[config.mk]
export PLATFORM = ihp-sg13g2
export DESIGN_NAME = tile_render_sequencer
export DESIGN_NICKNAME = d
export VERILOG_FILES = /design/src/rtl/tile_render_sequencer.sv
export SDC_FILE = /design/constraint.sdc
export NUM_CORES = 1
export LEC_CHECK = 0
export BUFFER_PORTS_ARGS = -buffer_cell sg13g2_buf_4
export CAP_MARGIN = 0
export CORE_AREA = 18 18 81 84
export CTS_CLUSTER_DIAMETER = 60
export DETAILED_ROUTE_END_ITERATION = 6
export DIE_AREA = 0 0 99 102
export GPL_TIMING_DRIVEN = 0
export PLACE_DENSITY_LB_ADDON = 0.3
export SETUP_SLACK_MARGIN = 0.3
export SLEW_MARGIN = 40
export SYNTH_ARGS = -nofsm -noshare
export SYNTH_HDL_FRONTEND = slang
export SYNTH_SLANG_ARGS = --single-unit
export TNS_END_PERCENT = 100
[constraint.sdc]
create_clock -name clk -period 1.72 [get_ports clk]
set_clock_uncertainty 0.05 [all_clocks]
set_input_delay 0.344 -clock clk [delete_from_list [all_inputs] [get_ports clk]]
set_output_delay 0.344 -clock clk [all_outputs]
set_load 0.03 [all_outputs]
[src/rtl/tile_render_sequencer.sv]
// tile_render_sequencer: walks every 8-pixel background span of a frame, fetching then rendering each
module tile_render_sequencer #(
   parameter int TILE_COLS = 32,
   parameter int TILE_ROWS = 30
) (
   input  logic       clk,
   input  logic       rst,
   input  logic       frame_start,
   input  logic [7:0] ppu_ctrl2,
   output logic       fetch_req,
   output logic [4:0] fetch_tile_row,
   output logic [4:0] fetch_tile_col,
   output logic [2:0] fetch_fine_y,
   input  logic       fetch_done,
   output logic       render_start,
   output logic [8:0] vga_start_row,
   output logic [8:0] vga_start_col,
   input  logic       render_busy,
   output logic       frame_busy,
   output logic       frame_done
);
   localparam logic [2:0] S_IDLE    = 3'd0;
   localparam logic [2:0] S_FETCH   = 3'd1;
   localparam logic [2:0] S_START   = 3'd2;
   localparam logic [2:0] S_ARM     = 3'd3;
   localparam logic [2:0] S_WAIT    = 3'd4;
   localparam logic [2:0] S_ADVANCE = 3'd5;
   localparam logic [2:0] S_DONE    = 3'd6;
   localparam logic [4:0] LAST_COL  = 5'(TILE_COLS - 1);
   localparam logic [4:0] LAST_ROW  = 5'(TILE_ROWS - 1);
   logic [2:0] state_q, state_d;
   logic [4:0] row_q, row_d, col_q, col_d;
   logic [2:0] fine_q, fine_d;
   logic [8:0] vrow_q, vrow_d, vcol_q, vcol_d;
   logic       accept, skip, adv, last_col, last_fine, last_row;
   assign accept    = (state_q == S_IDLE) && frame_start;
   assign skip      = (ppu_ctrl2[4:3] == 2'b00);
   assign adv       = (state_q == S_ADVANCE);
   assign last_col  = (col_q == LAST_COL);
   assign last_fine = (fine_q == 3'd7);
   assign last_row  = (row_q == LAST_ROW);
   // next state: one span is FETCH -> START -> ARM -> WAIT -> ADVANCE
   always_comb begin
      state_d = state_q;
      case (state_q)
         S_IDLE:    state_d = frame_start ? (skip ? S_DONE : S_FETCH) : S_IDLE;
         S_FETCH:   state_d = fetch_done ? S_START : S_FETCH;
         S_START:   state_d = S_ARM;
         S_ARM:     state_d = render_busy ? S_WAIT : S_ARM;
         S_WAIT:    state_d = render_busy ? S_WAIT : S_ADVANCE;
         S_ADVANCE: state_d = (last_col && last_fine && last_row) ? S_DONE : S_FETCH;
         S_DONE:    state_d = S_IDLE;
         default:   state_d = S_IDLE;
      endcase
   end
   // span counters: column fastest, then fine row, then tile row; cleared on an accepted start
   always_comb begin
      col_d  = accept ? 5'd0 : adv ? (last_col ? 5'd0 : col_q + 5'd1) : col_q;
      fine_d = accept ? 3'd0 : (adv && last_col) ? fine_q + 3'd1 : fine_q;
      row_d  = accept ? 5'd0 : (adv && last_col && last_fine) ? (last_row ? 5'd0 : row_q + 5'd1) : row_q;
      vrow_d = {1'b0, row_d, 3'b000} + {6'd0, fine_d};
      vcol_d = {1'b0, col_d, 3'b000};
   end
   // state, counters and the pixel coordinates derived from them
   always_ff @(posedge clk) begin
      if (rst) begin
         state_q <= S_IDLE;
         row_q   <= '0;
         col_q   <= '0;
         fine_q  <= '0;
         vrow_q  <= '0;
         vcol_q  <= '0;
      end else begin
         state_q <= state_d;
         row_q   <= row_d;
         col_q   <= col_d;
         fine_q  <= fine_d;
         vrow_q  <= vrow_d;
         vcol_q  <= vcol_d;
      end
   end
   assign fetch_req      = (state_q == S_FETCH);
   assign render_start   = (state_q == S_START);
   assign frame_done     = (state_q == S_DONE);
   assign frame_busy     = (state_q != S_IDLE);
   assign fetch_tile_row = row_q;
   assign fetch_tile_col = col_q;
   assign fetch_fine_y   = fine_q;
   assign vga_start_row  = vrow_q;
   assign vga_start_col  = vcol_q;
endmodule

==> results of run 1 <==
==> sequential cells by signal (all words and copies together) (netlist names) <==
signal,count
vga_start_col,5
fetch_tile_row,4
state_q,3
fetch_fine_y,2
vga_start_row,2
==> cell families (layout without fill, tap and decap cells) <==
logic type                Yosys count  count (layout)
and+or+nand+nor                    63              63
buffers and inverters              27              89
DFF                                16              16
AOI/OAI and AO/OA                  10              10
xor gates and xnor gates            9               9
other                               2              21
muxes                               2               2
==> final timing paths <==
check | from | cells past startpoint | endpoint | slack, ns
worst max-delay path | state_q[1] | 8 | vga_start_row[7] | 0.35
worst min-delay path | rst | 2 | state_q[1] | 0.25
worst max register to register | state_q[1] | 8 | vga_start_row[7] | 0.35
worst min register to register | vga_start_col[5] | 2 | vga_start_col[5] | 0.31
==> area by class of cell <==
| cell class | count | area (um^2) | area share, % |
|---|---|---|---|
| plain buffers | 22 | 199.6 | 7.120 |
| clock buffers | 5 | 45.36 | 1.618 |
| inverters | 5 | 27.22 | 0.9709 |
| multi-input cells | 84 | 860.0 | 30.68 |
| flip-flops and latches | 16 | 785.6 | 28.03 |
| tie cells | 21 | 152.4 | 5.437 |
| repair buffers | 57 | 733.0 | 26.15 |
==> per-layer routing <==
| layer | track usage, % | wire length (um) | vias to the layer above |
|---|---|---|---|
| Metal5 | 0 | 28 | - |
| Metal4 | 0 | 74 | 3 |
| Metal3 | 7.358 | 1539 | 23 |
| Metal2 | 16.03 | 2401 | 444 |
| Metal1 | - | - | 570 |
==> repair_timing <==
item / 4_1_cts / 5_1_grt
setup buffers: 6 / 8
gates resized for setup: 1 / 11
setup endpoints to repair: 5 / 13
pin swaps: 2 / 3
==> layout by cell type (no fill, tap or decap) <==
master	n
nor3_1	4
nand4_1	4
nor2b_2	1
or2_2	1
buf_16	1
nor4_1	1
nand2b_1	2
mux2_1	2
nor2b_1	6
buf_1	36
o21ai_1	1
a21oi_1	4
buf_2	7
nand3b_1	1
buf_4	37
and4_1	2
a22oi_1	3
a221oi_1	1
nand3_1	11
buf_8	3
tiehi	16
nor4_2	1
a21o_1	1
nand2_1	6
or2_1	2
dfrbpq_1	15
dfrbpq_2	1
tielo	5
inv_1	5
nor3_2	2
nor2_1	16
xor2_1	5
xnor2_1	4
and2_1	3
==> critical path, stage by stage, from the launching register on <==
cell and delay (ns):
dfrbpq_1 0.19, buf_8 0.08, buf_16 0.07, nand3b_1 0.16, nor4_2 0.16, buf_2 0.13
nand4_1 0.15, mux2_1 0.17, nor2b_1 0.09
==> power groups by stage <==
stage          Clock, mW  Sequential (mW)  Combinational (mW)
2_1_floorplan          0            0.531               0.120
3_3_place_gp           0            0.530               0.166
4_1_cts            0.144            0.523               0.180
6_report           0.136            0.524               0.214
5_1_grt            0.158            0.524               0.231
3_5_place_dp           0            0.531               0.176
==> impl_metrics.py, run 1 <==
metrics = {
    "clock_network": {
        "root_buffer": "buf_2",
        "cts_buffer_depth": 2,
        "insertion_delay_ns": 0.18,
        "h-tree-depth": 2,
        "cts_buffers": 5,
        "cts_hold_buf": 0,
        "cts_tree": "built",
        "clkTransAtPathRegs_ns": 0.05,
        "clkSinkCount": 16,
    },
    "floorplan": {
        "ios": 48,
        "die_w_um": 99,
        "core-area_um2": 4010,
        "start_util_pct": 46.56,
        "rows": 17,
        "die_y_um": 102,
        "fp.dieArea_um2": 10100,
        "tap_cells": 0,
    },
    "logic_synthesis": {
        "synth_compound_area_share_pct": 5.631,
        "synth_area_leaders": "dfrbpq_1, buf_1, nor2_1",
        "synth-xor-area-share_pct": 6.998,
        "yosysTopAreaCellShare_pct": 41.99,
        "synth_comb_area_leader": "simple AND/OR/NAND/NOR gates",
        "synth.most_common_cell": "buf_1",
        "synth_area_um2": 1867,
        "synth_warnings": 1,
        "synth_cells": 129,
        "syn_area_per_cell_um2": 14.47,
        "synth_common_cells": "buf_1, dfrbpq_1, nor2_1",
        "synth_area_leader_cell": "dfrbpq_1",
        "ys_dominant_reg_cell": "dfrbpq_1",
        "synthSimpleGateAreaFrac_pct": 30.52,
        "ys_types": 29,
        "ys_seq_area_share_pct": 41.99,
        "ys_ff_latch": 16,
        "muxShareOfSynthArea_pct": 1.944,
    },
    "drt": {
        "drtAntennaViolNets": 0,
        "num_vias": 1040,
        "drtPass1Iterations": 4,
        "routedWlPerCell_um": 19.25,
        "viasPerCell": 4.952,
        "drt-total-wl_um": 4043,
        "drtIter0Drc": 82,
        "drcViolationCount": 0,
    },
    "placed_design": {
        "routabilityCongestion": 0.4778,
        "hpwlAfterDp_um": 3047,
        "dpl_worst_slack_ns": 0.1425,
        "port_buffers": 36,
        "place_inst": 191,
        "place_area_um2": 2578,
    },
    "setup_path": {
        "critical_path_required_ns": 1.72,
        "cp-end-kind": "register",
        "worstPathArrival_ns": 1.37,
        "criticalPathCategory": "reg -> reg",
        "cp-start-kind": "register",
        "critPathMaxFanout": 7,
    },
    "global_routing": {
        "grt_pass1_vias": 950,
        "grt-ovfl-total": 0,
        "grt_pass1_wl_um": 6048,
        "grt_usage_pct": 5.622,
        "grt_max_degree": 9,
        "grt_antenna_before_repair": 0,
    },
    "timing": {
        "drv_fanout": 0,
        "finalSetupTns_ns": 0,
        "hold_ws_ns": 0.2540,
        "timing.final.ws_setup_ns": 0.3505,
        "tightest_slew_ns": 0.1872,
        "finalCritPeriodShare_pct": 79.62,
        "finalSetupViolCount": 0,
        "maxSlewHeadroom_pct": 92.54,
        "hold_viol": 0,
        "timing.fmax_ghz": 0.7302,
        "grt_setup_unrepaired": "yes",
        "fin_crit_ns": 1.369,
        "maxSlewViolCount": 0,
    },
    "final_layout": {
        "final_util_pct": 69.91,
        "finalInstanceArea_um2": 2803,
        "drive_gt1_share_pct": 25.71,
        "num_antenna_cells": 0,
        "final_nets": 225,
        "area_delta_synth_final_pct": 50.15,
        "final_cells": 210,
        "n_fill_cell": 192,
    },
    "min_path": {
        "hold_path_class": "in -> reg",
    },
    "pwr": {
        "ir_drop_mv": 2.512,
        "p_clk_share_pct": 15.5,
        "comb_power_share_pct": 24.5,
        "power_frac_seq_pct": 60.0,
        "p_total_uw": 874.7,
        "power.density_nw_per_um2": 312.0,
        "leakage_nw": 96.51,
        "intPower_uw": 687.9,
        "switching_share_pct": 21.34,
        "power.switching_uw": 186.7,
    },
    "run_status": {
        "status": "complete, no violations",
    },
    "job": {
        "cap_violations": 0,
    },
}
No activity file was read; power rests on OpenSTA's default activity.
==> inputs of run 2 (changes only) <==
- CORE_AREA: 18 18 81 84 -> not set
- CORE_UTILIZATION: not set -> 44
- DIE_AREA: 0 0 99 102 -> not set
- clock period: 1.72 -> 1.24 ns (I/O delays scaled with it)
==> impl_metrics.py, run 2 (synthesis gave the netlist of run 1 again) <==
metrics = {
    "drt": {
        "drtPass1Iterations": 4,
        "drt-total-wl_um": 5491,
        "viasPerCell": 5.242,
        "routedWlPerCell_um": 23.27,
        "num_vias": 1237,
        "drtIter0Drc": 97,
        "drtAntennaViolNets": 0,
        "drcViolationCount": 0,
    },
    "floorplan": {
        "die_y_um": 100.1,
        "tap_cells": 0,
        "rows": 16,
        "fp.dieArea_um2": 10030,
        "die_w_um": 100.1,
        "ios": 48,
        "core-area_um2": 3919,
        "start_util_pct": 47.64,
    },
    "clock_network": {
        "insertion_delay_ns": 0.20,
        "clkTransAtPathRegs_ns": 0.06,
        "cts_tree": "built",
        "h-tree-depth": 2,
        "root_buffer": "buf_2",
        "cts_buffers": 5,
        "clkSinkCount": 16,
        "cts_buffer_depth": 2,
    },
    "timing": {
        "fin_crit_ns": 1.356,
        "timing.final.ws_setup_ns": -0.1159,
        "finalSetupTns_ns": -0.4205,
        "hold_viol": 0,
        "timing.fmax_ghz": 0.7375,
        "finalSetupViolCount": 8,
        "grt_setup_unrepaired": "yes",
        "finalCritPeriodShare_pct": 109.4,
        "maxSlewHeadroom_pct": 91.54,
        "maxSlewViolCount": 0,
        "tightest_slew_ns": 0.2121,
        "drv_fanout": 0,
    },
    "pwr": {
        "leakage_nw": 76.76,
        "ir_drop_mv": 3.538,
        "p_total_mw": 1.411,
        "power.density_nw_per_um2": 418.2,
    },
    "global_routing": {
        "grt_usage_pct": 6.555,
        "grt_antenna_before_repair": 0,
        "grt_pass1_wl_um": 7113,
        "grt-ovfl-total": 0,
        "grt_pass1_vias": 1117,
        "grt_max_degree": 9,
    },
    "final_layout": {
        "final_util_pct": 86.06,
        "layout_commonest_cell": "buf_1",
        "num_antenna_cells": 0,
        "final_nets": 248,
        "final_cell_mix": "buf_1, buf_4, buf_8",
        "final_cells": 236,
        "largest_reg_flops": 5,
        "seq_area_um2": 809.2,
        "n_fill_cell": 119,
        "multi_input_area_um2": 898.1,
        "area_delta_synth_final_pct": 80.66,
        "finalInstanceArea_um2": 3373,
        "drive_gt1_share_pct": 40.68,
    },
    "setup_path": {
        "crit_buf_inv": 2,
        "criticalPathCategory": "reg -> reg",
        "cpPeakStageDelay_ns": 0.24,
        "critical_path_required_ns": 1.26,
        "critPathMaxFanout": 3,
        "cp-start-kind": "register",
        "worstPathArrival_ns": 1.38,
        "crit_family": "simple AND/OR/NAND/NOR gates",
        "cp-end-kind": "register",
        "crit_slowest_cell": "nor4_2",
        "path_cells": "buf_8, buf_16, nand3b_1, nor4_2, nand4_1, mux2_1, nor2b_1",
    },
    "placed_design": {
        "routabilityCongestion": 0.4967,
        "place_inst": 191,
        "hpwlAfterDp_um": 3182,
        "place_area_um2": 2593,
        "port_buffers": 36,
    },
    "min_path": {
        "hold_path_class": "in -> reg",
    },
    "run_status": {
        "status": "finished, violations left",
        "violations": "negative setup slack",
    },
    "job": {
        "cap_violations": 0,
    },
}
==> run 2: cell count changes in the layout (fill, tap and decap cells not counted), sizes merged <==
cell  before  now
buf       84  110
==> run 2: path summary, 6_finish.rpt <==
check                                       start           endpoint  depth (start not counted)  slack (ns)
worst min register to register  fetch_tile_row[3]  fetch_tile_row[3]                          2        0.29
worst max-delay path                   state_q[1]   vga_start_row[7]                          7       -0.12
worst min-delay path                          rst         state_q[1]                          2        0.15
worst max register to register         state_q[1]   vga_start_row[7]                          7       -0.12
==> run 2: power breakdown <==
group	switching (mW)	internal (mW)
clock	0.141	0.107
sequential	0.00695	0.721
combinational	0.185	0.249
==> run 2: layout make-up <==
class | instances | share of cell area, %
Timing Repair Buffer | 80 | 34.64
Buffer | 22 | 7.262
Sequential cell | 16 | 23.99
Inverter | 5 | 0.9683
Clock buffer | 8 | 1.990
Multi-Input combinational cell | 84 | 26.63
Tie cell | 21 | 4.519
==> run 2: what timing repair did <==
item | CTS | global route
endpoints found under the hold margin | 0 | 0
gates resized for setup | 44 | 28
hold buffers | 0 | 0
setup buffers | 16 | 21
setup endpoints to repair | 27 | 29
pin swaps | 20 | 15
==> run 2: metrics by stage <==
| stage | hold slack [ns] | setup slack [ns] |
|---|---|---|
| after global routing | 0.1406 | -0.1864 |
| after global placement | 0.2801 | -0.1132 |
| after floorplan | 0.2508 | 0.01080 |
| after detailed placement | 0.3030 | -0.3524 |
| final | 0.1535 | -0.1159 |
| after CTS | 0.1576 | -0.05331 |
==> run 2: layer usage <==
layer	wire length, um	vias to the layer above	share of wire [%]	GRT usage [%]
Metal5	0	-	0	0
Metal4	356	0	6.5	0
Metal3	2154	66	39	9.533
Metal2	2980	553	54	17.72
Metal1	-	618	-	-
